**src/rtl/mem_port_arbiter_pkg.sv**
```systemverilog
// -----------------------------------------------------------------------------
// mem_port_arbiter_pkg
//   Shared definitions for the unified-memory port arbiter of the Mini MIPS
//   core: FSM state encoding, owner encoding and the arbitration helper.
//   No ports; imported by mem_port_arbiter and by its testbench.
// -----------------------------------------------------------------------------
package mem_port_arbiter_pkg;

  // 2-bit FSM encoding. The order follows the life of one memory access.
  typedef enum logic [1:0] {
    ST_IDLE  = 2'd0,
    ST_ISSUE = 2'd1,
    ST_WAIT  = 2'd2,
    ST_RESP  = 2'd3
  } arb_state_t;

  // Owner encoding, also driven on the owner output.
  localparam logic OWNER_IF = 1'b0;
  localparam logic OWNER_LS = 1'b1;

  // Arbitration rule used in IDLE. Load/store wins whenever it is
  // requesting, unless fetch is also requesting and has already been passed
  // over the maximum number of times in a row.
  function automatic logic ls_wins(input logic if_req,
                                   input logic ls_req,
                                   input logic if_starved);
    return ls_req && !(if_req && if_starved);
  endfunction

endpackage

```
**src/rtl/mem_port_arbiter.sv**
```systemverilog
// -----------------------------------------------------------------------------
// mem_port_arbiter
//   Shares the single-ported unified memory between the instruction-fetch
//   (IF) path and the load/store (LS) path. One access at a time is
//   serialised onto a fixed-latency memory port; read data is returned to
//   the requester that won. LS has priority, a starvation counter guarantees
//   that a pending fetch eventually wins.
//
//   Handshake (both requesters): the requester raises req together with a
//   stable command (addr, and for LS also we/wdata) and holds it until it
//   sees ack. ack is a single-cycle pulse; in that same cycle the owner's
//   rdata carries the read word (loads/fetches only). The command is latched
//   when granted, so a req dropped early still completes with an ack. The
//   requester may drop req, or present a new command, in the cycle after ack;
//   the arbiter is in IDLE in that cycle, so it never double-grants.
//
//   Access timing (MEM_LATENCY = L): request seen in IDLE at cycle N,
//   mem_en at N+1 (ISSUE), WAIT for N+2..N+L+1, read word registered at the
//   end of N+L+1, ack at N+L+2 (RESP), IDLE again at N+L+3.
//
// Ports
//   clk, reset            clock; synchronous active-high reset
//   if_req/if_addr        fetch read request and address
//   if_ack/if_rdata       fetch completion pulse and fetched word
//   ls_req/ls_we          load/store request, 1 = store
//   ls_addr/ls_wdata      load/store address and store data
//   ls_ack/ls_rdata       load/store completion pulse and load data
//   mem_en/mem_we         memory strobe (one cycle per access) and write enable
//   mem_addr/mem_wdata    latched command towards the memory
//   mem_rdata             memory read data, valid MEM_LATENCY cycles after mem_en
//   busy                  1 in any state other than IDLE
//   owner                 0 = IF, 1 = LS; owner of the current/last access
//   dbg_state             current FSM state
//   dbg_starve            starvation counter, zero-extended to 8 bits
// -----------------------------------------------------------------------------
module mem_port_arbiter
  import mem_port_arbiter_pkg::*;
#(
  parameter int ADDR_W       = 32,
  parameter int DATA_W       = 32,
  parameter int MEM_LATENCY  = 2,
  parameter int STARVE_LIMIT = 4
) (
  input  logic              clk,
  input  logic              reset,
  // fetch port
  input  logic              if_req,
  input  logic [ADDR_W-1:0] if_addr,
  output logic              if_ack,
  output logic [DATA_W-1:0] if_rdata,
  // load/store port
  input  logic              ls_req,
  input  logic              ls_we,
  input  logic [ADDR_W-1:0] ls_addr,
  input  logic [DATA_W-1:0] ls_wdata,
  output logic              ls_ack,
  output logic [DATA_W-1:0] ls_rdata,
  // memory port
  output logic              mem_en,
  output logic              mem_we,
  output logic [ADDR_W-1:0] mem_addr,
  output logic [DATA_W-1:0] mem_wdata,
  input  logic [DATA_W-1:0] mem_rdata,
  // status
  output logic              busy,
  output logic              owner,
  output arb_state_t        dbg_state,
  output logic [7:0]        dbg_starve
);

  localparam int LAT_W = $clog2(MEM_LATENCY + 1);
  localparam int STV_W = $clog2(STARVE_LIMIT + 1);

  localparam logic [LAT_W-1:0] LAT_FIRST = LAT_W'(1);
  localparam logic [LAT_W-1:0] LAT_LAST  = LAT_W'(MEM_LATENCY);
  localparam logic [STV_W-1:0] STV_MAX   = STV_W'(STARVE_LIMIT);

  arb_state_t        state;
  arb_state_t        next_state;

  logic [LAT_W-1:0]  lat_cnt;
  logic [STV_W-1:0]  starve_cnt;
  logic              cmd_we;

  logic              any_req;
  logic              grant_ls;
  logic              lat_done;
  logic              capture;

  // ---------------------------------------------------------------------------
  // Arbitration decision, only acted on in IDLE.
  // ---------------------------------------------------------------------------
  assign any_req  = if_req | ls_req;
  assign grant_ls = ls_wins(if_req, ls_req, starve_cnt == STV_MAX);

  // lat_cnt counts the WAIT cycles 1..MEM_LATENCY; the last one is the cycle
  // in which mem_rdata is valid.
  assign lat_done = (lat_cnt == LAT_LAST);

  // ---------------------------------------------------------------------------
  // FSM state register
  // ---------------------------------------------------------------------------
  always_ff @(posedge clk) begin
    if (reset) begin
      state <= ST_IDLE;
    end else begin
      state <= next_state;
    end
  end

  // ---------------------------------------------------------------------------
  // FSM next state and outputs
  // ---------------------------------------------------------------------------
  always_comb begin
    next_state = state;
    mem_en     = 1'b0;
    mem_we     = 1'b0;
    if_ack     = 1'b0;
    ls_ack     = 1'b0;
    busy       = 1'b1;
    capture    = 1'b0;

    case (state)
      ST_IDLE: begin
        busy = 1'b0;
        if (any_req) begin
          next_state = ST_ISSUE;
        end
      end

      ST_ISSUE: begin
        mem_en     = 1'b1;
        mem_we     = cmd_we;
        next_state = ST_WAIT;
      end

      ST_WAIT: begin
        if (lat_done) begin
          capture    = 1'b1;
          next_state = ST_RESP;
        end
      end

      ST_RESP: begin
        if_ack     = (owner == OWNER_IF);
        ls_ack     = (owner == OWNER_LS);
        next_state = ST_IDLE;
      end

      default: begin
        next_state = ST_IDLE;
      end
    endcase
  end

  // ---------------------------------------------------------------------------
  // Command latch, latency counter, starvation counter, read-data registers
  // ---------------------------------------------------------------------------
  always_ff @(posedge clk) begin
    if (reset) begin
      owner      <= OWNER_IF;
      cmd_we     <= 1'b0;
      mem_addr   <= '0;
      mem_wdata  <= '0;
      lat_cnt    <= '0;
      starve_cnt <= '0;
      if_rdata   <= '0;
      ls_rdata   <= '0;
    end else begin
      case (state)
        ST_IDLE: begin
          if (any_req) begin
            if (grant_ls) begin
              owner     <= OWNER_LS;
              cmd_we    <= ls_we;
              mem_addr  <= ls_addr;
              mem_wdata <= ls_wdata;
            end else begin
              owner    <= OWNER_IF;
              cmd_we   <= 1'b0;
              mem_addr <= if_addr;
            end
          end

          // Starvation only accumulates while fetch is actually waiting.
          // An IDLE cycle without a fetch request, or a fetch grant, resets it.
          if (!if_req) begin
            starve_cnt <= '0;
          end else if (grant_ls) begin
            if (starve_cnt != STV_MAX) begin
              starve_cnt <= starve_cnt + STV_W'(1);
            end
          end else begin
            starve_cnt <= '0;
          end
        end

        ST_ISSUE: begin
          lat_cnt <= LAT_FIRST;
        end

        ST_WAIT: begin
          if (!lat_done) begin
            lat_cnt <= lat_cnt + LAT_W'(1);
          end
          // Only the owner's register moves; a store leaves ls_rdata alone.
          if (capture) begin
            if (owner == OWNER_IF) begin
              if_rdata <= mem_rdata;
            end else if (!cmd_we) begin
              ls_rdata <= mem_rdata;
            end
          end
        end

        default: begin
        end
      endcase
    end
  end

  assign dbg_state  = state;
  assign dbg_starve = 8'(starve_cnt);

endmodule

```
**config.mk**
```make
export PLATFORM = asap7
export DESIGN_NAME = mem_port_arbiter
export DESIGN_NICKNAME = d
export VERILOG_FILES = /design/src/rtl/mem_port_arbiter_pkg.sv /design/src/rtl/mem_port_arbiter.sv
export SDC_FILE = /design/constraint.sdc
export NUM_CORES = 1
export LEC_CHECK = 0
export BUFFER_PORTS_ARGS = -buffer_cell BUFx2_ASAP7_75t_R
export CORE_MARGIN = 2.5
export CORE_UTILIZATION = 25
export CORNER = BC
export CTS_BUF_LIST = BUFx16f_ASAP7_75t_R
export DETAILED_ROUTE_END_ITERATION = 8
export PLACE_DENSITY_LB_ADDON = 0.05
export SYNTH_ARGS = -nofsm -noshare
export SYNTH_HDL_FRONTEND = slang
export SYNTH_SLANG_ARGS = --single-unit
```
**constraint.sdc**
```tcl
# times in ps, capacitances in fF
create_clock -name clk -period 160 [get_ports clk]
set_input_delay 24 -clock clk [delete_from_list [all_inputs] [get_ports clk]]
set_output_delay 24 -clock clk [all_outputs]
set_load 2 [all_outputs]
```
==> PnR_summary.wiki, run 1 <==
{| class="wikitable"
! Metric !! Value
|-
| Ports || 277
|-
| Tmin final || 190 ps
|-
| Vert. Die Dim || 23.8 µm
|-
| Setup TNS || -3305 ps
|-
| Area of the die || 565 µm²
|-
| Maximum fanout along the worst path || 9
|-
| Total power after layout || 4.12 mW
|-
| Largest net degree at the start of global routing || 34
|-
| Count of distinct cell types in the synthesized netlist || 30
|-
| Clock buffer count from CTS || 17
|-
| Mean instance size in the synthesized netlist || 0.124 µm²
|-
| Critical path cell sequence || BUFx3, AND2x4, BUFx6f, OA21x2, BUFx6f, BUFx12f, OA21x2, AND3x2
|-
| Transition time of the tightest slew-check pin || 58.6 ps
|-
| Clock transition at the register clock pins on the worst setup and hold paths after CTS || 10 ps
|-
| Fraction of final layout cells sized beyond drive strength 1 || 60.2%
|-
| Setup-violating endpoint count in the final report || 139
|-
| Final routed wirelength across all metal layers || 3400 µm
|-
| Cell type with the largest total area after synthesis || DFFHQNx1_ASAP7_75t_R
|-
| Warning count from the yosys run || 1
|-
| Initial core utilization || 25.6%
|-
| Total of fill cells in the finished design || 1780
|-
| Worst slew slack as a fraction of its limit || 81.7%
|-
| Signed area change from the synthesized netlist to the final layout || 52.8%
|-
| Result of the run || finished with violations
|-
| Design area || 135 µm²
|-
| Final core utilization || 39.1%
|-
| First-pass detailed-route iteration total || 2
|-
| Fin nets || 1249
|-
| Routed length per instance || 2.69 µm
|-
| Sw Pwr || 1.06 mW
|-
| Width of the die || 23.8 µm
|-
| Vias in the first global route || 7539
|-
| Largest voltage drop on the vdd net || 11.7 mV
|-
| Element type at the critical path start || flip-flop
|-
| Internal power component || 3.06 mW
|-
| Final count of hold timing violations || 0
|-
| Instance area at placement || 112 µm²
|-
| Buffers & Inverters on Critical Path || 4
|-
| Number of H-tree levels || 4
|-
| Starting DRC count in detailed routing || 153
|-
| Sequential share of the synthesized area || 45.3%
|-
| Core area || 344 µm²
|-
| Fmax || 5250 MHz
|-
| Type of the most critical hold path || in2reg
|-
| Cell Rows || 68
|-
| Number of diodes || 0
|-
| Residual overflow from global routing || 0
|-
| Final Max Tran Viols || 0
|-
| Routability cong. || 0.533
|-
| Post-Route Hold Slack || 5.14 ps
|-
| Netlist Area Pre-Place || 88.1 µm²
|-
| Post-synthesis instance total || 708
|-
| Slowest-stage cell, CP || DFFHQNx1_ASAP7_75t_R
|-
| Relative contribution of combinational cells to total power || 23.0%
|-
| Sw frac || 25.8%
|-
| Synth area leaders || DFFHQNx1_ASAP7_75t_R 45%, OA211x2_ASAP7_75t_R 13%, OR3x1_ASAP7_75t_R 9.6%
|-
| Part of the power in the clock network || 41.9%
|-
| DRC || 0
|-
| Clock Root Buffer || BUFx16f_ASAP7_75t_R
|-
| Overall routing resource usage || 7.08%
|-
| Number of buffers on the longest clock path || 2
|-
| Total leakage power || 95.7 nW
|-
| Period Utilization, post-route || 119%
|-
| Endpoint required time on the critical path || 196 ps
|-
| Max Cap Violations || 0
|-
| Number of vias per cell || 6.30
|-
| Power per Cell Area || 30600 mW/mm²
|-
| Arrival time worst endpoint || 226 ps
|-
| First-pass GRT wire length || 4800 µm
|-
| Area share of the largest cell type after synthesis || 45.3%
|-
| TritonCTS clock tree || done
|-
| Sink Count || 137
|-
| Failing checks || setup timing
|-
| Power share of the sequential group || 35.1%
|-
| Peak per-stage delay on the critical path || 42 ps
|-
| Least setup slack across all paths after layout || -30.5 ps
|-
| Critical Path End Type || flip-flop
|-
| IO buf count || 271
|-
| Total number of vias || 7952
|-
| Post-detail-place hpwl || 2390 µm
|-
| Largest clock skew in the final design || 4.50 ps
|-
| Clock latency on the worst-skew pair || 48 ps
|-
| Number of synthesized register bits || 137
|-
| DRT antenna net count || 0
|-
| Crit Path Class || reg2reg
|-
| Unrepaired setup endpoints after global routing || yes
|-
| Top Family by Delay on Critical Path || buffers and inverters
|}
## state kept, by name (all words and copies together) (netlist names)
register	count
if_rdata	32
ls_rdata	32
mem_addr	32
mem_wdata	32
starve_cnt	3
dbg_state	2
lat_cnt	2
cmd_we	1
owner	1
## power groups by stage
stage / clock network, mW / logic [mW] / registers [mW]
after floorplan: 0 / 0.510 / 1.48
after global placement: 0 / 0.756 / 1.48
after detailed placement: 0 / 0.752 / 1.48
after CTS: 1.76 / 0.933 / 1.45
after global routing: 1.80 / 0.993 / 1.45
final: 1.72 / 0.947 / 1.45
## cell type report
| type | instances | area, µm² | area share (%) |
|---|---|---|---|
| Sequential cell | 137 | 40.0 | 29.7 |
| Multi-Input combinational cell | 367 | 37.5 | 27.9 |
| Timing Repair Buffer | 446 | 39.8 | 29.5 |
| Clock inverter | 11 | 0.671 | 0.498 |
| Tap cell | 136 | 3.97 | 2.95 |
| Tie cell | 5 | 0.219 | 0.162 |
| Inverter | 142 | 6.44 | 4.79 |
| Clock buffer | 19 | 6.09 | 4.53 |
## cells in the mapped netlist
library cell and n:
BUFx4f_ASAP7_75t_R 1, AO32x1_ASAP7_75t_R 1, AO21x1_ASAP7_75t_R 34, BUFx2_ASAP7_75t_R 43, BUFx6f_ASAP7_75t_R 9, TIELOx1_ASAP7_75t_R 1
AND3x1_ASAP7_75t_R 10, XNOR2x2_ASAP7_75t_R 1, BUFx3_ASAP7_75t_R 11, INVx3_ASAP7_75t_R 1, AND5x1_ASAP7_75t_R 1, AND4x1_ASAP7_75t_R 1
OR4x2_ASAP7_75t_R 1, AOI21x1_ASAP7_75t_R 2, INVx4_ASAP7_75t_R 1, AND2x4_ASAP7_75t_R 1, OA31x2_ASAP7_75t_R 1, INVx2_ASAP7_75t_R 1
AND3x2_ASAP7_75t_R 30, NAND2x1_ASAP7_75t_R 36, AO31x2_ASAP7_75t_R 1, INVx1_ASAP7_75t_R 139, AND2x2_ASAP7_75t_R 4, OA21x2_ASAP7_75t_R 41
OR5x1_ASAP7_75t_R 1, OA211x2_ASAP7_75t_R 97, AO21x2_ASAP7_75t_R 1, NOR2x1_ASAP7_75t_R 3, OR3x1_ASAP7_75t_R 97, DFFHQNx1_ASAP7_75t_R 137
## metal layers
metal  vias up  GRT usage, %  wire, µm  share of wire (%)
M1        3170             -         -                  -
M6           0             0         0                  0
M4         152          5.56       465                 14
M3         485          11.7      1340                 39
M5           0          3.98       310                9.1
M7           -             0         0                  0
M2        4145          14.1      1280                 38
## logic make-up after synthesis
family | synth area share, %
other cells | 0.0496
simple gates | 19.0
xor+xnor | 0.182
flops | 45.3
compound gates | 22.0
buf+inv | 13.4
## worst reg2reg max path, delay by kind of cell (launching register included)
family	cells	stage delay, ps
buf+inv	4	61
simple gates	2	36
compound gates	2	40
flops	1	42
## placed cells by master, fill, tap and decap left out, drive strengths merged
cell / instances
BUF: 465
INV: 153
DFFHQN: 137
OR3: 97
OA211: 97
OA21: 41
AND3: 40
AO21: 37
NAND2: 36
TIELO: 5
AND2: 5
NOR2: 3
OA31: 2
AOI21: 2
OR4: 1
OR5: 1
AO31: 1
AND4: 1
AND5: 1
AO32: 1
XNOR2: 1
## metrics by stage
| step | instances | setup WS [ps] |
|---|---|---|
| 6_report | 1263 | -30.5 |
| 5_1_grt | 1263 | -34.4 |
| 4_1_cts | 1256 | -28.1 |
| 3_5_place_dp | 1105 | -17.2 |
| 3_3_place_gp | 1105 | -16.1 |
| 2_1_floorplan | 712 | -13.9 |
## final timing paths
path,endpoint,depth (start not counted),start,slack (ps)
worst min register to register,ls_rdata[6],2,ls_rdata[6],52
worst min-delay path,mem_addr[1],3,ls_addr[1],5
worst max register to register,mem_addr[12],8,dbg_state[1],-30
worst max-delay path,mem_addr[12],8,dbg_state[1],-30
## repair_timing
item | 4_1_cts | 5_1_grt
resized for setup | 134 | 19
endpoints found under the hold margin | 73 | 0
hold buffers | 72 | 0
cloned | 26 | 2
setup endpoints to repair | 141 | 143
setup buffers | 23 | 6
pin swaps | 78 | 20
(Power assumes the default switching activity.)
==> run 2: changes to the inputs <==
==> constraint.sdc (replaced) <==
# times in ps, capacitances in fF
create_clock -name clk -period 160 [get_ports clk]
set_input_delay 8 -clock clk [delete_from_list [all_inputs] [get_ports clk]]
set_output_delay 8 -clock clk [all_outputs]
set_load 2 [all_outputs]
==> run 2 against run 1 <==
Compared with the run above: the flow still finishes with violations (setup timing); critical path depth decreased by 1; clock power increased by 2%; non-clock buffer count increased by 157; via count increased by 8.2%; design area increased by 6.2%; worst hold slack got worse by 3.5 ps; register-to-register slack improved by 14 ps; setup slack improved by 14 ps; sequential power about the same; largest cell class is now buffers; first-iteration DRC count decreased by 27%.
==> PnR_summary.wiki, run 2 (synthesis gave the netlist of run 1 again) <==
{| class="wikitable"
! Metric !! Value
|-
| First-pass GRT wire length || 4710 µm
|-
| Routed length per instance || 2.34 µm
|-
| Signed area change from the synthesized netlist to the final layout || 62.2%
|-
| Critical Path End Type || flip-flop
|-
| Width of the die || 23.8 µm
|-
| Element type at the critical path start || flip-flop
|-
| Number of vias per cell || 6.06
|-
| Total number of vias || 8603
|-
| Fin nets || 1404
|-
| Slowest-stage cell, CP || DFFHQNx1_ASAP7_75t_R
|-
| Total leakage power || 96.3 nW
|-
| Vert. Die Dim || 23.8 µm
|-
| Max Cap Violations || 0
|-
| Starting DRC count in detailed routing || 112
|-
| Leading cell type in the layout, fill and taps excluded || BUFx2_ASAP7_75t_R
|-
| Largest clock skew in the final design || 3.73 ps
|-
| Sink Count || 137
|-
| TritonCTS clock tree || done
|-
| Core area || 344 µm²
|-
| Number of H-tree levels || 4
|-
| Residual overflow from global routing || 0
|-
| Clock transition at the register clock pins on the worst setup and hold paths after CTS || 11 ps
|-
| Routability cong. || 0.531
|-
| Total of fill cells in the finished design || 1858
|-
| Maximum fanout along the worst path || 6
|-
| Period Utilization, post-route || 110%
|-
| Commonest non-fill, non-tap cells in the layout || 516 x BUFx2_ASAP7_75t_R, 138 x INVx1_ASAP7_75t_R, 135 x DFFHQNx1_ASAP7_75t_R
|-
| Result of the run || finished with violations
|-
| Initial core utilization || 25.6%
|-
| Clock buffer count from CTS || 17
|-
| Tmin final || 176 ps
|-
| Number of diodes || 0
|-
| Clock Root Buffer || BUFx16f_ASAP7_75t_R
|-
| Largest voltage drop on the vdd net || 11.9 mV
|-
| Worst slew slack as a fraction of its limit || 76.8%
|-
| Transition time of the tightest slew-check pin || 74.1 ps
|-
| DRC || 0
|-
| Final cell count without fillers || 1420
|-
| Failing checks || setup timing
|-
| Largest net degree at the start of global routing || 43
|-
| Unrepaired setup endpoints after global routing || yes
|-
| Final count of hold timing violations || 0
|-
| Ports || 277
|-
| Vias in the first global route || 8169
|-
| Arrival time worst endpoint || 218 ps
|-
| Final Max Tran Viols || 0
|-
| Power per Cell Area || 29400 mW/mm²
|-
| Final routed wirelength across all metal layers || 3320 µm
|-
| Cell Rows || 68
|-
| Type of the most critical hold path || in2reg
|-
| DRT antenna net count || 0
|-
| Fraction of final layout cells sized beyond drive strength 1 || 64.1%
|-
| Area of the die || 565 µm²
|-
| Setup-violating endpoint count in the final report || 134
|-
| Clock latency on the worst-skew pair || 48 ps
|-
| IO buf count || 271
|-
| Final core utilization || 41.6%
|-
| Least setup slack across all paths after layout || -16.5 ps
|-
| Endpoint required time on the critical path || 201 ps
|-
| Post-detail-place hpwl || 2410 µm
|-
| Placed cell count || 1112
|-
| First-pass detailed-route iteration total || 4
|-
| Fmax || 5670 MHz
|-
| Critical path cell sequence || BUFx3, AND2x4, INVx4, AO21x2, BUFx3, OR3x1, AND3x2
|-
| Peak per-stage delay on the critical path || 38 ps
|-
| Most common cell on crit path || BUFx3_ASAP7_75t_R
|-
| Number of buffers on the longest clock path || 2
|-
| Overall routing resource usage || 6.80%
|-
| Crit Path Class || reg2reg
|}
==> run 2: metrics by stage <==
step / hold WS [ps] / worst slack, ps / setup TNS, ps / total power [mW] / cell area, µm²
floorplan: 2.73 / -13.9 / -1211 / 1.99 / 89.4
global placement: 22.0 / -16.6 / -1176 / 2.24 / 113
detailed placement: 22.1 / -19.1 / -1269 / 2.24 / 113
CTS: -15.4 / -18.0 / -1566 / 4.16 / 139
global route: -0.161 / -21.7 / -2185 / 4.31 / 143
finish: 1.64 / -16.5 / -1518 / 4.20 / 143
==> run 2: per-layer routing <==
metal / routed length, µm / track usage, % / vias to the layer above
M7: 0 / 0 / -
M2: 1250 / 13.3 / 4493
M5: 265 / 3.65 / 0
M3: 1390 / 12.0 / 474
M6: 0 / 0 / 0
M4: 415 / 4.83 / 159
M1: - / - / 3477
==> run 2: repair_timing <==
| item | in CTS | in global routing |
|---|---|---|
| endpoints found under the setup margin | 133 | 135 |
| gates cloned | 5 | 11 |
| resized for setup | 49 | 43 |
| pin swaps | 43 | 50 |
| setup buffers | 6 | 6 |
| hold buffers | 231 | 20 |
| hold endpoints to repair | 134 | 16 |
==> run 2: worst max-delay path: cells and delay by family, from the launching register on <==
| kind | cells | cell delay (ps) |
|---|---|---|
| AND/OR/NAND/NOR | 3 | 52 |
| flip-flops | 1 | 38 |
| buffers and inverters | 3 | 47 |
| AO/OA/AOI/OAI | 1 | 29 |
==> run 2: power breakdown <==
| group | internal (mW) | switching (mW) | total [mW] |
|---|---|---|---|
| Combinational | 0.570 | 0.424 | 0.994 |
| Clock | 1.11 | 0.643 | 1.76 |
| Sequential | 1.42 | 0.0272 | 1.45 |
| Total | 3.10 | 1.09 | 4.20 |
==> run 2: final cells by class <==
class | instances | area, µm² | share of cell area, %
clock inverters | 13 | 0.875 | 0.612
flip-flops and latches | 137 | 40.0 | 28.0
repair buffers | 603 | 48.8 | 34.1
well taps | 136 | 3.97 | 2.77
inverters | 142 | 6.37 | 4.46
multi-input cells | 365 | 36.7 | 25.7
tie cells | 5 | 0.219 | 0.153
clock buffers | 19 | 6.09 | 4.26
==> run 2: worst paths after layout <==
kind / from / to / slack, ps / cells after the start
setup reg to reg: dbg_state[1] / mem_addr[3] / -16 / 7
setup / recovery: dbg_state[1] / mem_addr[3] / -16 / 7
hold / removal: ls_addr[20] / mem_addr[20] / 2 / 4
hold reg to reg: ls_rdata[30] / ls_rdata[30] / 52 / 2
==> run 3: changes to the inputs <==
--- a/config.mk
+++ b/config.mk
@@ -6,8 +6,10 @@
 export NUM_CORES = 1
 export LEC_CHECK = 0
 export BUFFER_PORTS_ARGS = -buffer_cell BUFx2_ASAP7_75t_R
+export CELL_PAD_IN_SITES_DETAIL_PLACEMENT = 1
+export CELL_PAD_IN_SITES_GLOBAL_PLACEMENT = 2
 export CORE_MARGIN = 2.5
-export CORE_UTILIZATION = 25
+export CORE_UTILIZATION = 27
 export CORNER = BC
 export CTS_BUF_LIST = BUFx16f_ASAP7_75t_R
 export DETAILED_ROUTE_END_ITERATION = 8
==> run 3 against run 2 <==
Compared with the run above: the flow still finishes with violations (setup timing); critical path depth fell by 2; die area fell by 5.9%; register-to-register slack barely moved; critical path type unchanged; highest routed layer unchanged.
==> PnR_summary.wiki, run 3 (synthesis gave the netlist of run 1 again) <==
{| class="wikitable"
! Metric !! Value
|-
| Result of the run || finished with violations
|-
| Failing checks || setup timing
|-
| Vert. Die Dim || 23.1 µm
|-
| Tmin final || 177 ps
|-
| Crit Path Class || reg2reg
|-
| Power per Cell Area || 29500 mW/mm²
|-
| Vias in the first global route || 8743
|-
| Total number of vias || 8826
|-
| Setup TNS || -1484 ps
|-
| Fraction of final layout cells sized beyond drive strength 1 || 64.9%
|-
| Total leakage power || 97.2 nW
|-
| Type of the most critical hold path || in2reg
|-
| Number of H-tree levels || 4
|-
| DRC || 0
|-
| Least setup slack across all paths after layout || -17.2 ps
|-
| Core area || 320 µm²
|-
| Largest net degree at the start of global routing || 65
|-
| First-pass GRT wire length || 5050 µm
|-
| Total of fill cells in the finished design || 2243
|-
| Max Cap Violations || 0
|-
| Critical Path End Type || flip-flop
|-
| Startpoint of the tightest hold check path || ls_addr[27]
|-
| DRT antenna net count || 0
|-
| TritonCTS clock tree || done
|-
| Total power after layout || 4.26 mW
|-
| Largest clock skew in the final design || 9.22 ps
|-
| Setup slack at placement || -19.4 ps
|-
| Sink Count || 137
|-
| Clock latency on the worst-skew pair || 53 ps
|-
| Clock Root Buffer || BUFx16f_ASAP7_75t_R
|-
| Final Max Tran Viols || 0
|-
| IO buf count || 271
|-
| Leading cell type in the layout, fill and taps excluded || BUFx2_ASAP7_75t_R
|-
| Largest voltage drop on the vdd net || 12.4 mV
|-
| Transition time of the tightest slew-check pin || 120 ps
|-
| Fin nets || 1427
|-
| Arrival time worst endpoint || 213 ps
|-
| Instance area at placement || 112 µm²
|-
| Number of vias per cell || 6.13
|-
| Hold Path Cell Cnt || 4
|-
| Final routed wirelength across all metal layers || 3620 µm
|-
| Signed area change from the synthesized netlist to the final layout || 63.8%
|-
| Number of diodes || 0
|-
| Clock transition at the register clock pins on the worst setup and hold paths after CTS || 9 ps
|-
| Post-detail-place hpwl || 2520 µm
|-
| Number of buffers on the longest clock path || 2
|-
| Overall routing resource usage || 7.64%
|-
| Element type at the critical path start || flip-flop
|-
| Starting DRC count in detailed routing || 156
|-
| Clock buffer count from CTS || 17
|-
| R2R Setup Slk || -17 ps
|-
| Final count of hold timing violations || 0
|-
| Design area || 144 µm²
|-
| Unrepaired setup endpoints after global routing || yes
|-
| Routability cong. || 0.544
|-
| Worst slew slack as a fraction of its limit || 62.7%
|-
| Ports || 277
|-
| Commonest non-fill, non-tap cells in the layout || 542 x BUFx2_ASAP7_75t_R, 138 x INVx1_ASAP7_75t_R, 135 x DFFHQNx1_ASAP7_75t_R
|-
| First-pass detailed-route iteration total || 3
|-
| RR Endpoint || if_rdata[23]
|-
| Fmax || 5640 MHz
|-
| Width of the die || 23.1 µm
|-
| Cell Rows || 66
|-
| Endpoint required time on the critical path || 196 ps
|-
| Setup-violating endpoint count in the final report || 136
|-
| Period Utilization, post-route || 111%
|-
| Number of cells on the worst reg-to-reg path || 5
|-
| Maximum fanout along the worst path || 18
|-
| Routed length per instance || 2.52 µm
|-
| Initial core utilization || 27.5%
|-
| Area of the die || 532 µm²
|-
| Worst hold endpoint || mem_addr[27]
|-
| Residual overflow from global routing || 0
|-
| Launch point of the worst reg-to-reg path || dbg_state[1]
|}
## run 3: layer usage
| layer | vias to the layer above | part of all wire [%] | track usage [%] | wire length [µm] |
|---|---|---|---|---|
| M3 | 491 | 44 | 14.5 | 1610 |
| M7 | - | 0 | 0 | 0 |
| M4 | 170 | 12 | 5.23 | 429 |
| M2 | 4642 | 37 | 14.4 | 1330 |
| M1 | 3523 | - | - | - |
| M6 | 0 | 0 | 0 | 0 |
| M5 | 0 | 7.0 | 3.51 | 255 |
## run 3: where the power goes
group,total (mW),internal [mW],leakage [nW],switching (mW)
combinational,0.999,0.563,67.7,0.435
clock,1.81,1.17,7.05,0.643
sequential,1.44,1.42,22.4,0.0271
## run 3: cell type report
| class | count | area [µm²] | share of cell area [%] |
|---|---|---|---|
| Tie cell | 5 | 0.219 | 0.151 |
| Multi-Input combinational cell | 365 | 36.7 | 25.4 |
| Sequential cell | 137 | 40.0 | 27.7 |
| Clock inverter | 12 | 0.816 | 0.566 |
| Clock buffer | 20 | 6.42 | 4.44 |
| Inverter | 142 | 6.37 | 4.41 |
| Timing Repair Buffer | 626 | 50.0 | 34.7 |
| Tap cell | 132 | 3.85 | 2.67 |
## run 3: critical path, cell delays in order (launching register included)
cell,delay [ps]
DFFHQNx1_ASAP7_75t_R,37
BUFx6f_ASAP7_75t_R,17
OR5x2_ASAP7_75t_R,50
BUFx6f_ASAP7_75t_R,23
NAND2x1_ASAP7_75t_R,11
OA211x2_ASAP7_75t_R,20
## run 3: worst max path at each step
stage,slack (ps),cells past startpoint,endpoint,from
floorplan,-14,6,ls_rdata[0],dbg_state[0]
global placement,-16,5,ls_rdata[11],dbg_state[0]
detailed placement,-19,5,ls_rdata[8],dbg_state[0]
CTS,-13,5,if_rdata[24],dbg_state[1]
global route,-23,7,mem_addr[28],dbg_state[1]
finish,-17,5,if_rdata[23],dbg_state[1]
## run 3: repair_timing
item,CTS,global route
endpoints found under the hold margin,133,38
pin swaps,33,72
hold buffers,230,48
cloned,7,12
setup buffers,10,3
gates resized for setup,42,41
endpoints found under the setup margin,135,139
## run 3: metrics by stage
stage	hold slack (ps)	cells	utilization, %
floorplan	2.73	712	-
finish	0.516	1439	45.0
detailed placement	22.3	1099	34.9
global route	-0.932	1439	45.0
CTS	-11.7	1377	43.3
global placement	21.8	1099	34.9
